===== config.mk =====
export PLATFORM = asap7
export DESIGN_NAME = uart_rx_packer
export DESIGN_NICKNAME = d
export VERILOG_FILES = /design/src/rtl/uart_pkg.sv /design/src/rtl/uart_rx_byte.sv /design/src/rtl/uart_rx_packer.sv
export SDC_FILE = /design/constraint.sdc
export NUM_CORES = 1
export LEC_CHECK = 0
export ABC_CLOCK_PERIOD_IN_PS = 310
export BUFFER_PORTS_ARGS = -buffer_cell BUFx2_ASAP7_75t_R
export CORE_MARGIN = 2.5
export CORE_UTILIZATION = 50
export CORNER = TC
export DETAILED_ROUTE_END_ITERATION = 8
export PLACE_DENSITY = 0.74
export SYNTH_ARGS = -nofsm -noshare
export SYNTH_HDL_FRONTEND = slang
export SYNTH_SLANG_ARGS = --single-unit
export TNS_END_PERCENT = 30

===== constraint.sdc =====
# times in ps, capacitances in fF
create_clock -name clk -period 310 [get_ports clk]
set_input_delay 15.5 -clock clk [delete_from_list [all_inputs] [get_ports clk]]
set_output_delay 15.5 -clock clk [all_outputs]
set_load 10 [all_outputs]

===== src/rtl/uart_pkg.sv =====
// Shared types and helpers for the UART receive path feeding the DDR3 write FIFO.
// Holds the receiver FSM state type, the baud divider and the parity rule.
package uart_pkg;

    typedef enum logic [2:0] {
        ST_IDLE   = 3'd0,
        ST_START  = 3'd1,
        ST_DATA   = 3'd2,
        ST_PARITY = 3'd3,
        ST_STOP   = 3'd4
    } rx_state_e;

    // Clock cycles per bit period (integer division, truncating).
    function automatic int unsigned bit_cyc(input int unsigned clk_freq, input int unsigned bps);
        return clk_freq / bps;
    endfunction

    // Expected parity bit for a data byte: even parity makes the total XOR zero.
    function automatic logic parity_bit(input logic [7:0] data, input logic odd);
        return (^data) ^ odd;
    endfunction

endpackage


===== src/rtl/uart_rx_byte.sv =====
// Single-byte UART deserialiser: 2-flop synchroniser, start validation, mid-bit
// sampling, optional parity check and stop-bit check; one-cycle result pulses.
module uart_rx_byte
    import uart_pkg::*;
#(
    parameter int unsigned BIT_CYC    = 5208,
    parameter int unsigned PARITY_EN  = 0,
    parameter int unsigned PARITY_ODD = 0
) (
    input  logic       i_clk,
    input  logic       i_rst_n,
    input  logic       i_rx,
    output logic       o_byte_valid,
    output logic [7:0] o_byte_data,
    output logic       o_frame_err,
    output logic       o_parity_err,
    output rx_state_e  o_state
);

    localparam int unsigned CNT_W = (BIT_CYC > 2) ? $clog2(BIT_CYC) : 1;
    localparam logic [CNT_W-1:0] CNT_HALF = CNT_W'(BIT_CYC / 2);
    localparam logic [CNT_W-1:0] CNT_LAST = CNT_W'(BIT_CYC - 1);

    rx_state_e        r_state;
    rx_state_e        w_state_next;
    logic             r_sync1;
    logic             r_rx_s;
    logic             r_rx_d;
    logic [CNT_W-1:0] r_cnt;
    logic [2:0]       r_bit_idx;
    logic [7:0]       r_shift;
    logic             r_par_err;
    logic             r_byte_valid;
    logic [7:0]       r_byte_data;
    logic             r_frame_err;
    logic             r_parity_err;
    logic             w_fall;
    logic             w_sample;

    assign w_fall = r_rx_d & ~r_rx_s;

    always_ff @(posedge i_clk) begin
        if (!i_rst_n) begin
            r_state <= ST_IDLE;
        end else begin
            r_state <= w_state_next;
        end
    end

    // START samples at half a bit period; every later bit one full period on.
    always_comb begin
        w_state_next = r_state;
        w_sample     = 1'b0;
        case (r_state)
            ST_IDLE: begin
                if (w_fall) begin
                    w_state_next = ST_START;
                end
            end
            ST_START: begin
                w_sample = (r_cnt == CNT_HALF);
                if (w_sample) begin
                    w_state_next = r_rx_s ? ST_IDLE : ST_DATA;
                end
            end
            ST_DATA: begin
                w_sample = (r_cnt == CNT_LAST);
                if (w_sample && (r_bit_idx == 3'd7)) begin
                    w_state_next = (PARITY_EN != 0) ? ST_PARITY : ST_STOP;
                end
            end
            ST_PARITY: begin
                w_sample = (r_cnt == CNT_LAST);
                if (w_sample) begin
                    w_state_next = ST_STOP;
                end
            end
            ST_STOP: begin
                w_sample = (r_cnt == CNT_LAST);
                if (w_sample) begin
                    w_state_next = ST_IDLE;
                end
            end
            default: begin
                w_state_next = ST_IDLE;
            end
        endcase
    end

    always_ff @(posedge i_clk) begin
        if (!i_rst_n) begin
            r_sync1      <= 1'b1;
            r_rx_s       <= 1'b1;
            r_rx_d       <= 1'b1;
            r_cnt        <= '0;
            r_bit_idx    <= '0;
            r_shift      <= '0;
            r_par_err    <= 1'b0;
            r_byte_valid <= 1'b0;
            r_byte_data  <= '0;
            r_frame_err  <= 1'b0;
            r_parity_err <= 1'b0;
        end else begin
            r_sync1      <= i_rx;
            r_rx_s       <= r_sync1;
            r_rx_d       <= r_rx_s;
            r_byte_valid <= 1'b0;
            r_frame_err  <= 1'b0;
            r_parity_err <= 1'b0;

            if ((r_state == ST_IDLE) || w_sample) begin
                r_cnt <= '0;
            end else begin
                r_cnt <= r_cnt + CNT_W'(1);
            end

            if (w_sample) begin
                case (r_state)
                    ST_START: begin
                        r_bit_idx <= '0;
                        r_par_err <= 1'b0;
                    end
                    ST_DATA: begin
                        r_shift   <= {r_rx_s, r_shift[7:1]};
                        r_bit_idx <= r_bit_idx + 3'd1;
                    end
                    ST_PARITY: begin
                        r_par_err <= (r_rx_s != parity_bit(r_shift, PARITY_ODD != 0));
                    end
                    ST_STOP: begin
                        // A bad stop bit outranks a parity mismatch.
                        if (!r_rx_s) begin
                            r_frame_err <= 1'b1;
                        end else if (r_par_err) begin
                            r_parity_err <= 1'b1;
                        end else begin
                            r_byte_valid <= 1'b1;
                            r_byte_data  <= r_shift;
                        end
                    end
                    default: begin
                    end
                endcase
            end
        end
    end

    assign o_byte_valid = r_byte_valid;
    assign o_byte_data  = r_byte_data;
    assign o_frame_err  = r_frame_err;
    assign o_parity_err = r_parity_err;
    assign o_state      = r_state;

endmodule


===== src/rtl/uart_rx_packer.sv =====
// UART receiver front end for the DDR3 write FIFO: packs received bytes into
// FIFO words, reports line errors and overflow, and flushes stale partial words.
module uart_rx_packer
    import uart_pkg::*;
#(
    parameter int unsigned CLK_FREQ      = 50_000_000,
    parameter int unsigned UART_BPS      = 9600,
    parameter int unsigned FIFO_WR_BYTE  = 4,
    parameter int unsigned FIFO_WR_WIDTH = 8 * FIFO_WR_BYTE,
    parameter int unsigned MSB_FIRST     = 1,
    parameter int unsigned PARITY_EN     = 0,
    parameter int unsigned PARITY_ODD    = 0,
    parameter int unsigned IDLE_TO       = 0
) (
    input  logic                     clk,
    input  logic                     rst_n,
    input  logic                     rx,
    input  logic                     fifo_full,
    output logic [FIFO_WR_WIDTH-1:0] fifo_wr_data,
    output logic                     fifo_wr_en,
    output logic                     frame_err,
    output logic                     parity_err,
    output logic                     overflow,
    output logic                     timeout
);

    localparam int unsigned BIT_CYC   = bit_cyc(CLK_FREQ, UART_BPS);
    localparam int unsigned IDLE_CYC  = IDLE_TO * BIT_CYC;
    localparam logic [31:0] IDLE_LAST = (IDLE_TO == 0) ? 32'd0 : 32'(IDLE_CYC - 1);
    localparam int unsigned CNT_W     = $clog2(FIFO_WR_BYTE + 1);

    logic                     w_byte_valid;
    logic [7:0]               w_byte_data;
    logic                     w_frame_err;
    logic                     w_parity_err;
    rx_state_e                w_rx_state;
    logic                     w_rx_idle;
    logic [FIFO_WR_WIDTH-1:0] w_word_ins;
    logic [CNT_W-1:0]         w_count_inc;
    logic                     w_word_done;
    logic                     w_to_hit;

    logic [FIFO_WR_WIDTH-1:0] r_word;
    logic [CNT_W-1:0]         r_count;
    logic [31:0]              r_idle_cnt;
    logic [FIFO_WR_WIDTH-1:0] r_wr_data;
    logic                     r_wr_en;
    logic                     r_frame_err;
    logic                     r_parity_err;
    logic                     r_overflow;
    logic                     r_timeout;

    uart_rx_byte #(
        .BIT_CYC    (BIT_CYC),
        .PARITY_EN  (PARITY_EN),
        .PARITY_ODD (PARITY_ODD)
    ) u_rx_byte (
        .i_clk        (clk),
        .i_rst_n      (rst_n),
        .i_rx         (rx),
        .o_byte_valid (w_byte_valid),
        .o_byte_data  (w_byte_data),
        .o_frame_err  (w_frame_err),
        .o_parity_err (w_parity_err),
        .o_state      (w_rx_state)
    );

    assign w_rx_idle   = (w_rx_state == ST_IDLE);
    assign w_count_inc = r_count + CNT_W'(1);
    assign w_word_done = (w_count_inc == CNT_W'(FIFO_WR_BYTE));
    assign w_to_hit    = (IDLE_TO != 0) && w_rx_idle && (r_count != '0) && (r_idle_cnt == IDLE_LAST);

    always_comb begin
        w_word_ins = '0;
        if (MSB_FIRST != 0) begin
            w_word_ins = (r_word << 8) | FIFO_WR_WIDTH'(w_byte_data);
        end else begin
            w_word_ins = (r_word >> 8) | (FIFO_WR_WIDTH'(w_byte_data) << (FIFO_WR_WIDTH - 8));
        end
    end

    // fifo_wr_en is a bare one-cycle strobe with no ready: fifo_full is the only
    // back-pressure, and a word that meets a full FIFO is dropped with overflow.
    always_ff @(posedge clk) begin
        if (!rst_n) begin
            r_word       <= '0;
            r_count      <= '0;
            r_idle_cnt   <= '0;
            r_wr_data    <= '0;
            r_wr_en      <= 1'b0;
            r_frame_err  <= 1'b0;
            r_parity_err <= 1'b0;
            r_overflow   <= 1'b0;
            r_timeout    <= 1'b0;
        end else begin
            r_wr_en      <= 1'b0;
            r_overflow   <= 1'b0;
            r_timeout    <= 1'b0;
            r_frame_err  <= w_frame_err;
            r_parity_err <= w_parity_err;

            if (w_frame_err || w_parity_err) begin
                r_word  <= '0;
                r_count <= '0;
            end else if (w_byte_valid) begin
                if (w_word_done) begin
                    r_word  <= '0;
                    r_count <= '0;
                    if (fifo_full) begin
                        r_overflow <= 1'b1;
                    end else begin
                        r_wr_en   <= 1'b1;
                        r_wr_data <= w_word_ins;
                    end
                end else begin
                    r_word  <= w_word_ins;
                    r_count <= w_count_inc;
                end
            end else if (w_to_hit) begin
                r_timeout <= 1'b1;
                r_word    <= '0;
                r_count   <= '0;
            end

            // Leaving IDLE (a falling edge on rx) restarts the idle window.
            if (!w_rx_idle || (r_count == '0) || w_to_hit) begin
                r_idle_cnt <= '0;
            end else begin
                r_idle_cnt <= r_idle_cnt + 32'd1;
            end
        end
    end

    assign fifo_wr_data = r_wr_data;
    assign fifo_wr_en   = r_wr_en;
    assign frame_err    = r_frame_err;
    assign parity_err   = r_parity_err;
    assign overflow     = r_overflow;
    assign timeout      = r_timeout;

endmodule


==> impl_metrics.tcl, run 1 <==
set metrics [dict create \
    synth_largest_area_cell "DFFHQNx1_ASAP7_75t_R" \
    ys_dominant_reg_cell "DFFHQNx1_ASAP7_75t_R" \
    synth_warnings 1 \
    setup.worst_path.start_class "flop" \
    ys_ff_latch 105 \
    area_growth_pct 10.4 \
    worst_hold_path.endpoint "overflow" \
    setup-tns-final_ps 0 \
    final-max-slew-violation-count 0 \
    chipHeight_um 16.4 \
    die_area_um2 270 \
    share_seq_of_total_power 0.604 \
    global_route_m3_usage 0.0972 \
    maximum_number_of_pins_on_one_net_before_global_route_repair 51 \
    power.share.switching 0.240 \
    cts_buffers 9 \
    netSwitchingPower_uw 158 \
    dp_hpwl_um 735 \
    global_route.usage.total 0.0478 \
    hold_start "fifo_full" \
    sink_count_of_the_clock_tree 105 \
    core.rowCount 41 \
    post-synth-top-area-fraction 0.470 \
    placeableCoreArea_um2 126 \
    post_route_cells_drive_above_1_share 0.363 \
    seq_area_frac_synth 0.470 \
    htree_levels 3 \
    status "finished clean" \
    globalRoutem2Util 0.106 \
    clk_transition_reported_paths_ps 33 \
    regToRegEndpoint "u_rx_byte.r_cnt[3]" \
    synth.most_common_cell "DFFHQNx1_ASAP7_75t_R" \
    yosys-top-cells-count "DFFHQNx1_ASAP7_75t_R (105), INVx1_ASAP7_75t_R (90), NAND2x1_ASAP7_75t_R (84)" \
    design.portCount 41 \
    ant_nets 0 \
    io_buffers 39 \
    setup-violations-final 0 \
    synth.top_cells.by_area "DFFHQNx1_ASAP7_75t_R (47%), OA211x2_ASAP7_75t_R (13%), NAND2x1_ASAP7_75t_R (11%)" \
    die_w_um 16.4 \
    syn_nets 498 \
    hold_viol 0 \
    post_cts_resize_count 0 \
    antenna-diode-count 0 \
    cts_setup_buffers 0 \
    timing.final.crit_period_ps 295 \
    fin_skew_ps 5.43 \
    static_leak_uw 0.0719 \
    cts_buffer_depth 2 \
    r2r_cells 5 \
    hp-class "input pin to flop" \
    hold_path_depth 5 \
    worstSkewPairLatency_ps 68 \
    tightestPinTransition_ps 154 \
    rsz0062_at_grt "false" \
    gp_congestion 0.507 \
    hold_slack_ps 12.1 \
    wire_per_inst_um 1.66 \
    timing.fmax_mhz 3390 \
    timing.final.crit_share 0.951 \
    synth_cells 494 \
    final_net_count 539 \
    route.detailed.drc 0 \
    synthArstFlopShare 0 \
    routed_wirelength_um 1030 \
    critical_path_peak_fanout 13 \
    vdd_ir_drop_max_mv 3.71 \
    critical_path_start_end_classification "flop to flop" \
    tritoncts_clock_tree "done" \
    grt_overflow_total 0 \
    regToRegStartpoint "u_rx_byte.r_cnt[0]" \
    drt_first_iter_violations 136 \
    finalCoreUtilization 0.574 \
    cp_data_arrival_time_ps 349 \
    timing.max_slew.rel_slack 0.517 \
    clock_power_share 0.376 \
    cap_viol_max_count 0 \
    initial_core_util 0.519 \
    worst_ep_required_time_ps 364 \
    drt_first_pass_iters 4 \
    combinationalPowerShare 0.020 \
    synth.distinct_cells 31 \
    power.density_cell_area_nw_per_um2 9160 \
    syn_avg_cell_area_um2 0.132 \
    r2r_setup_slack_ps 15 \
    post_synth_instance_area_um2 65.2 \
    via_count 3987 \
    end_kind "flop" \
    vias_in_the_first_global_route 3623 \
    vias_per_cell 6.41 \
    clock-root-buffer "BUFx4_ASAP7_75t_R" \
    globalRoute.busiestLayer "M2" \
    use_m4 0.0117 \
    p_int_uw 501 \
    grt_first_pass_wirelength_um 1690 \
]
power groups by stage:
stage	Combinational (µW)	Sequential, µW	Clock [µW]
after floorplan	10.8	417	0
after global placement	11.5	417	0
after detailed placement	11.5	417	0
after CTS	13.3	399	250
after global routing	14.0	398	261
final	13.3	399	248
logic make-up (layout without fill, tap and decap cells):
kind of cell | after synthesis | count (layout) | synth area share
simple gates | 161 | 161 | 0.230
other cells | 1 | 1 | 0.000671
buf+inv | 122 | 168 | 0.104
flops | 105 | 105 | 0.470
compound gates | 93 | 93 | 0.166
xor+xnor | 12 | 12 | 0.0295
sequential cells by signal, summed over array words and instances, names as in the netlist:
| name | count |
|---|---|
| fifo_wr_data | 32 |
| r_word | 24 |
| u_rx_byte.r_cnt | 13 |
| u_rx_byte.o_byte_data | 8 |
| u_rx_byte.r_shift | 8 |
| r_count | 3 |
| u_rx_byte.o_state | 3 |
| u_rx_byte.r_bit_idx | 3 |
| fifo_wr_en | 1 |
| frame_err | 1 |
| overflow | 1 |
| parity_err | 1 |
| u_rx_byte.o_byte_valid | 1 |
| u_rx_byte.o_frame_err | 1 |
| u_rx_byte.o_parity_err | 1 |
| u_rx_byte.r_par_err | 1 |
| u_rx_byte.r_rx_d | 1 |
| u_rx_byte.r_rx_s | 1 |
| u_rx_byte.r_sync1 | 1 |
what timing repair did:
item | 4_1_cts | 5_1_grt
endpoints found under the setup margin | 0 | 0
hold buffers | 9 | 0
endpoints found under the hold margin | 8 | 0
worst max path at each step:
stage | startpoint | endpoint | slack, ps | depth (start not counted)
6_report | u_rx_byte.r_cnt[0] | u_rx_byte.r_cnt[3] | 15 | 5
5_1_grt | u_rx_byte.r_cnt[0] | u_rx_byte.r_cnt[3] | 3 | 5
4_1_cts | u_rx_byte.r_cnt[0] | u_rx_byte.r_cnt[3] | 17 | 5
3_5_place_dp | u_rx_byte.r_cnt[0] | u_rx_byte.r_cnt[11] | 19 | 5
3_3_place_gp | u_rx_byte.r_cnt[4] | u_rx_byte.r_cnt[12] | 27 | 5
2_1_floorplan | u_rx_byte.r_cnt[0] | u_rx_byte.r_cnt[9] | 27 | 7
metal layers:
layer / vias up / wire length, µm / part of all wire
M3: 130 / 521 / 0.50
M5: 0 / 37 / 0.036
M7: - / 0 / 0
M2: 2136 / 432 / 0.42
M1: 1684 / - / -
M6: 0 / 0 / 0
M4: 37 / 41 / 0.040
layout by cell type (no fill, tap or decap), types with 3 or more instances in the layout:
cell type / instances
DFFHQNx1_ASAP7_75t_R: 104
INVx1_ASAP7_75t_R: 90
NAND2x1_ASAP7_75t_R: 84
OA211x2_ASAP7_75t_R: 75
BUFx2_ASAP7_75t_R: 48
AND3x1_ASAP7_75t_R: 20
AND2x2_ASAP7_75t_R: 16
BUFx3_ASAP7_75t_R: 12
XNOR2x2_ASAP7_75t_R: 10
OR3x1_ASAP7_75t_R: 9
NOR2x1_ASAP7_75t_R: 9
BUFx4_ASAP7_75t_R: 9
OR2x2_ASAP7_75t_R: 6
AND4x1_ASAP7_75t_R: 5
OAI21x1_ASAP7_75t_R: 5
OA21x2_ASAP7_75t_R: 4
NOR3x1_ASAP7_75t_R: 3
INVx5_ASAP7_75t_R: 3
stage by stage:
stage          total power [µW]  std cells  area [µm²]  setup slack (ps)
2_1_floorplan               427        494        65.2              27.2
3_3_place_gp                428        597        68.9              26.7
3_5_place_dp                428        597        68.9              19.3
4_1_cts                     662        622        72.0              17.0
5_1_grt                     673        622        72.0              3.41
6_report                    660        622        72.0              15.1
critical path, stage by stage, from the launching register on:
cell and delay [ps]:
DFFHQNx1_ASAP7_75t_R 76, OR3x1_ASAP7_75t_R 37, NOR3x1_ASAP7_75t_R 32, OA211x2_ASAP7_75t_R 48, NOR3x1_ASAP7_75t_R 45, AND3x1_ASAP7_75t_R 38
final cells by class:
cell class	instances	area, µm²
clock buffer	10	1.36
clock inverter	6	1.05
fill	638	53.5
inverter	90	3.94
multi-input combinational	266	27.7
sequential	105	30.6
tap	82	2.39
tie	1	0.0437
timing repair buffer	62	4.84
Note: power is estimated with default switching activity, not from simulation.
==> run 2: changes to the inputs <==
- HOLD_SLACK_MARGIN: not set -> 15.0
==> impl_metrics.tcl, run 2 (same netlist as run 1, synthesis figures left out) <==
set metrics [dict create \
    post_route_cells_drive_above_1_share 0.366 \
    tightestPinTransition_ps 152 \
    hold_path_depth 5 \
    final-max-slew-violation-count 0 \
    hold_slack_ps 28.2 \
    drt_first_pass_iters 4 \
    placeableCoreArea_um2 126 \
    clk_transition_reported_paths_ps 33 \
    r2r_setup_slack_ps 15 \
    static_leak_uw 0.0722 \
    global_route.usage.total 0.0480 \
    cts_setup_buffers 0 \
    critical_path.cell_chain "OR3x1 > NOR3x1 > OA211x2 > NOR3x1 > AND3x1" \
    antenna-diode-count 0 \
    worstSkewPairLatency_ps 70 \
    critical_path_peak_fanout 13 \
    end_kind "flop" \
    worst_ep_required_time_ps 365 \
    hold_viol 0 \
    cts_buffer_depth 2 \
    setup-violations-final 0 \
    grt_overflow_total 0 \
    ant_nets 0 \
    initial_core_util 0.519 \
    die_area_um2 270 \
    worst_hold_path.endpoint "u_rx_byte.r_rx_d" \
    cts_buffers 9 \
    critical_path.startpoint "u_rx_byte.r_cnt[0]" \
    regToRegEndpoint "u_rx_byte.r_cnt[3]" \
    r2r_cells 5 \
    status "finished clean" \
    vdd_ir_drop_max_mv 3.72 \
    core.rowCount 41 \
    via_count 4006 \
    vias_per_cell 6.41 \
    dp_hpwl_um 735 \
    cp_data_arrival_time_ps 350 \
    most_frequent_cells_in_the_layout "DFFHQNx1_ASAP7_75t_R (104), INVx1_ASAP7_75t_R (90), NAND2x1_ASAP7_75t_R (84), OA211x2_ASAP7_75t_R (75), BUFx2_ASAP7_75t_R (51)" \
    cp.depth 5 \
    drt_first_iter_violations 133 \
    route.detailed.drc 0 \
    timing.final.crit_share 0.952 \
    area_growth_pct 10.8 \
    global_route_m3_usage 0.0972 \
    timing.critical_path.mode_cell "NOR3x1_ASAP7_75t_R" \
    chipHeight_um 16.4 \
    tritoncts_clock_tree "done" \
    globalRoutem2Util 0.106 \
    gp_congestion 0.507 \
    layout.cells.most_common "DFFHQNx1_ASAP7_75t_R" \
    timing.max_slew.rel_slack 0.524 \
    die_w_um 16.4 \
    routed_wirelength_um 1030 \
    vias_in_the_first_global_route 3633 \
    largest_reg_flops 32 \
    grt_first_pass_wirelength_um 1700 \
    sink_count_of_the_clock_tree 105 \
    worst-path-buf-inv 0 \
    cp_slowest_cell "DFFHQNx1_ASAP7_75t_R" \
    final_net_count 542 \
    cap_viol_max_count 0 \
    cp_top_family "simple AND/OR/NAND/NOR gates" \
    rsz0062_at_grt "false" \
    power.density_cell_area_nw_per_um2 9140 \
    globalRoute.busiestLayer "M2" \
    hold_start "rst_n" \
    clock-root-buffer "BUFx4_ASAP7_75t_R" \
    use_m4 0.0117 \
    io_buffers 39 \
    critical_path_start_end_classification "flop to flop" \
    setup.worst_path.start_class "flop" \
    setup-tns-final_ps 0 \
    regToRegStartpoint "u_rx_byte.r_cnt[0]" \
    maximum_number_of_pins_on_one_net_before_global_route_repair 51 \
    hp-class "input pin to flop" \
    design.portCount 41 \
    timing.final.crit_period_ps 295 \
    wire_per_inst_um 1.65 \
    fin_skew_ps 5.77 \
    cpPeakStageDelay_ps 76 \
    htree_levels 3 \
    timing.fmax_mhz 3390 \
]
-- run 2: where the power goes --
| group | leakage, µW | internal (µW) | total, µW | switching [µW] |
|---|---|---|---|---|
| clock network | 0.00264 | 98.7 | 247 | 149 |
| logic | 0.0465 | 5.12 | 13.8 | 8.63 |
| registers | 0.0230 | 398 | 399 | 0.658 |
-- run 2: repair_timing --
action,in CTS,in global routing
hold buffers,12,0
hold endpoints to repair,17,0
gates resized for setup,0,0
-- run 2: cell type report --
| type | count | area (µm²) |
|---|---|---|
| Fill cell | 636 | 53.3 |
| Sequential cell | 105 | 30.6 |
| Multi-Input combinational cell | 266 | 27.7 |
| Timing Repair Buffer | 65 | 5.06 |
| Inverter | 90 | 3.94 |
| Tap cell | 82 | 2.39 |
| Clock buffer | 10 | 1.36 |
| Clock inverter | 6 | 1.05 |
| Tie cell | 1 | 0.0437 |
-- run 2: per-layer routing --
metal / up-vias / routed length [µm] / share of wire
M3: 139 / 520 / 0.50
M7: - / 0 / 0
M4: 37 / 47 / 0.045
M6: 0 / 0 / 0
M1: 1690 / - / -
M2: 2140 / 427 / 0.41
M5: 0 / 38 / 0.037
-- run 2: worst reg2reg max path, stage by stage, from the launching register on --
cell                  delay (ps)
DFFHQNx1_ASAP7_75t_R          76
OR3x1_ASAP7_75t_R             38
NOR3x1_ASAP7_75t_R            32
OA211x2_ASAP7_75t_R           49
NOR3x1_ASAP7_75t_R            45
AND3x1_ASAP7_75t_R            42
-- run 2: worst max path at each step --
stage | slack [ps] | end
detailed placement | 19 | u_rx_byte.r_cnt[11]
global route | 3 | u_rx_byte.r_cnt[3]
finish | 15 | u_rx_byte.r_cnt[3]
CTS | 17 | u_rx_byte.r_cnt[3]
floorplan | 27 | u_rx_byte.r_cnt[9]
global placement | 27 | u_rx_byte.r_cnt[12]
-- run 2: per-stage QoR --
step | cells | area (µm²) | total power, µW | util | setup slack, ps
after floorplan | 494 | 65.2 | 427 | - | 27.2
after global placement | 597 | 68.9 | 428 | 0.549 | 26.7
after detailed placement | 597 | 68.9 | 428 | 0.549 | 19.3
after CTS | 625 | 72.2 | 662 | 0.575 | 17.1
after global routing | 625 | 72.2 | 674 | 0.575 | 3.42
final | 625 | 72.2 | 660 | 0.575 | 14.8
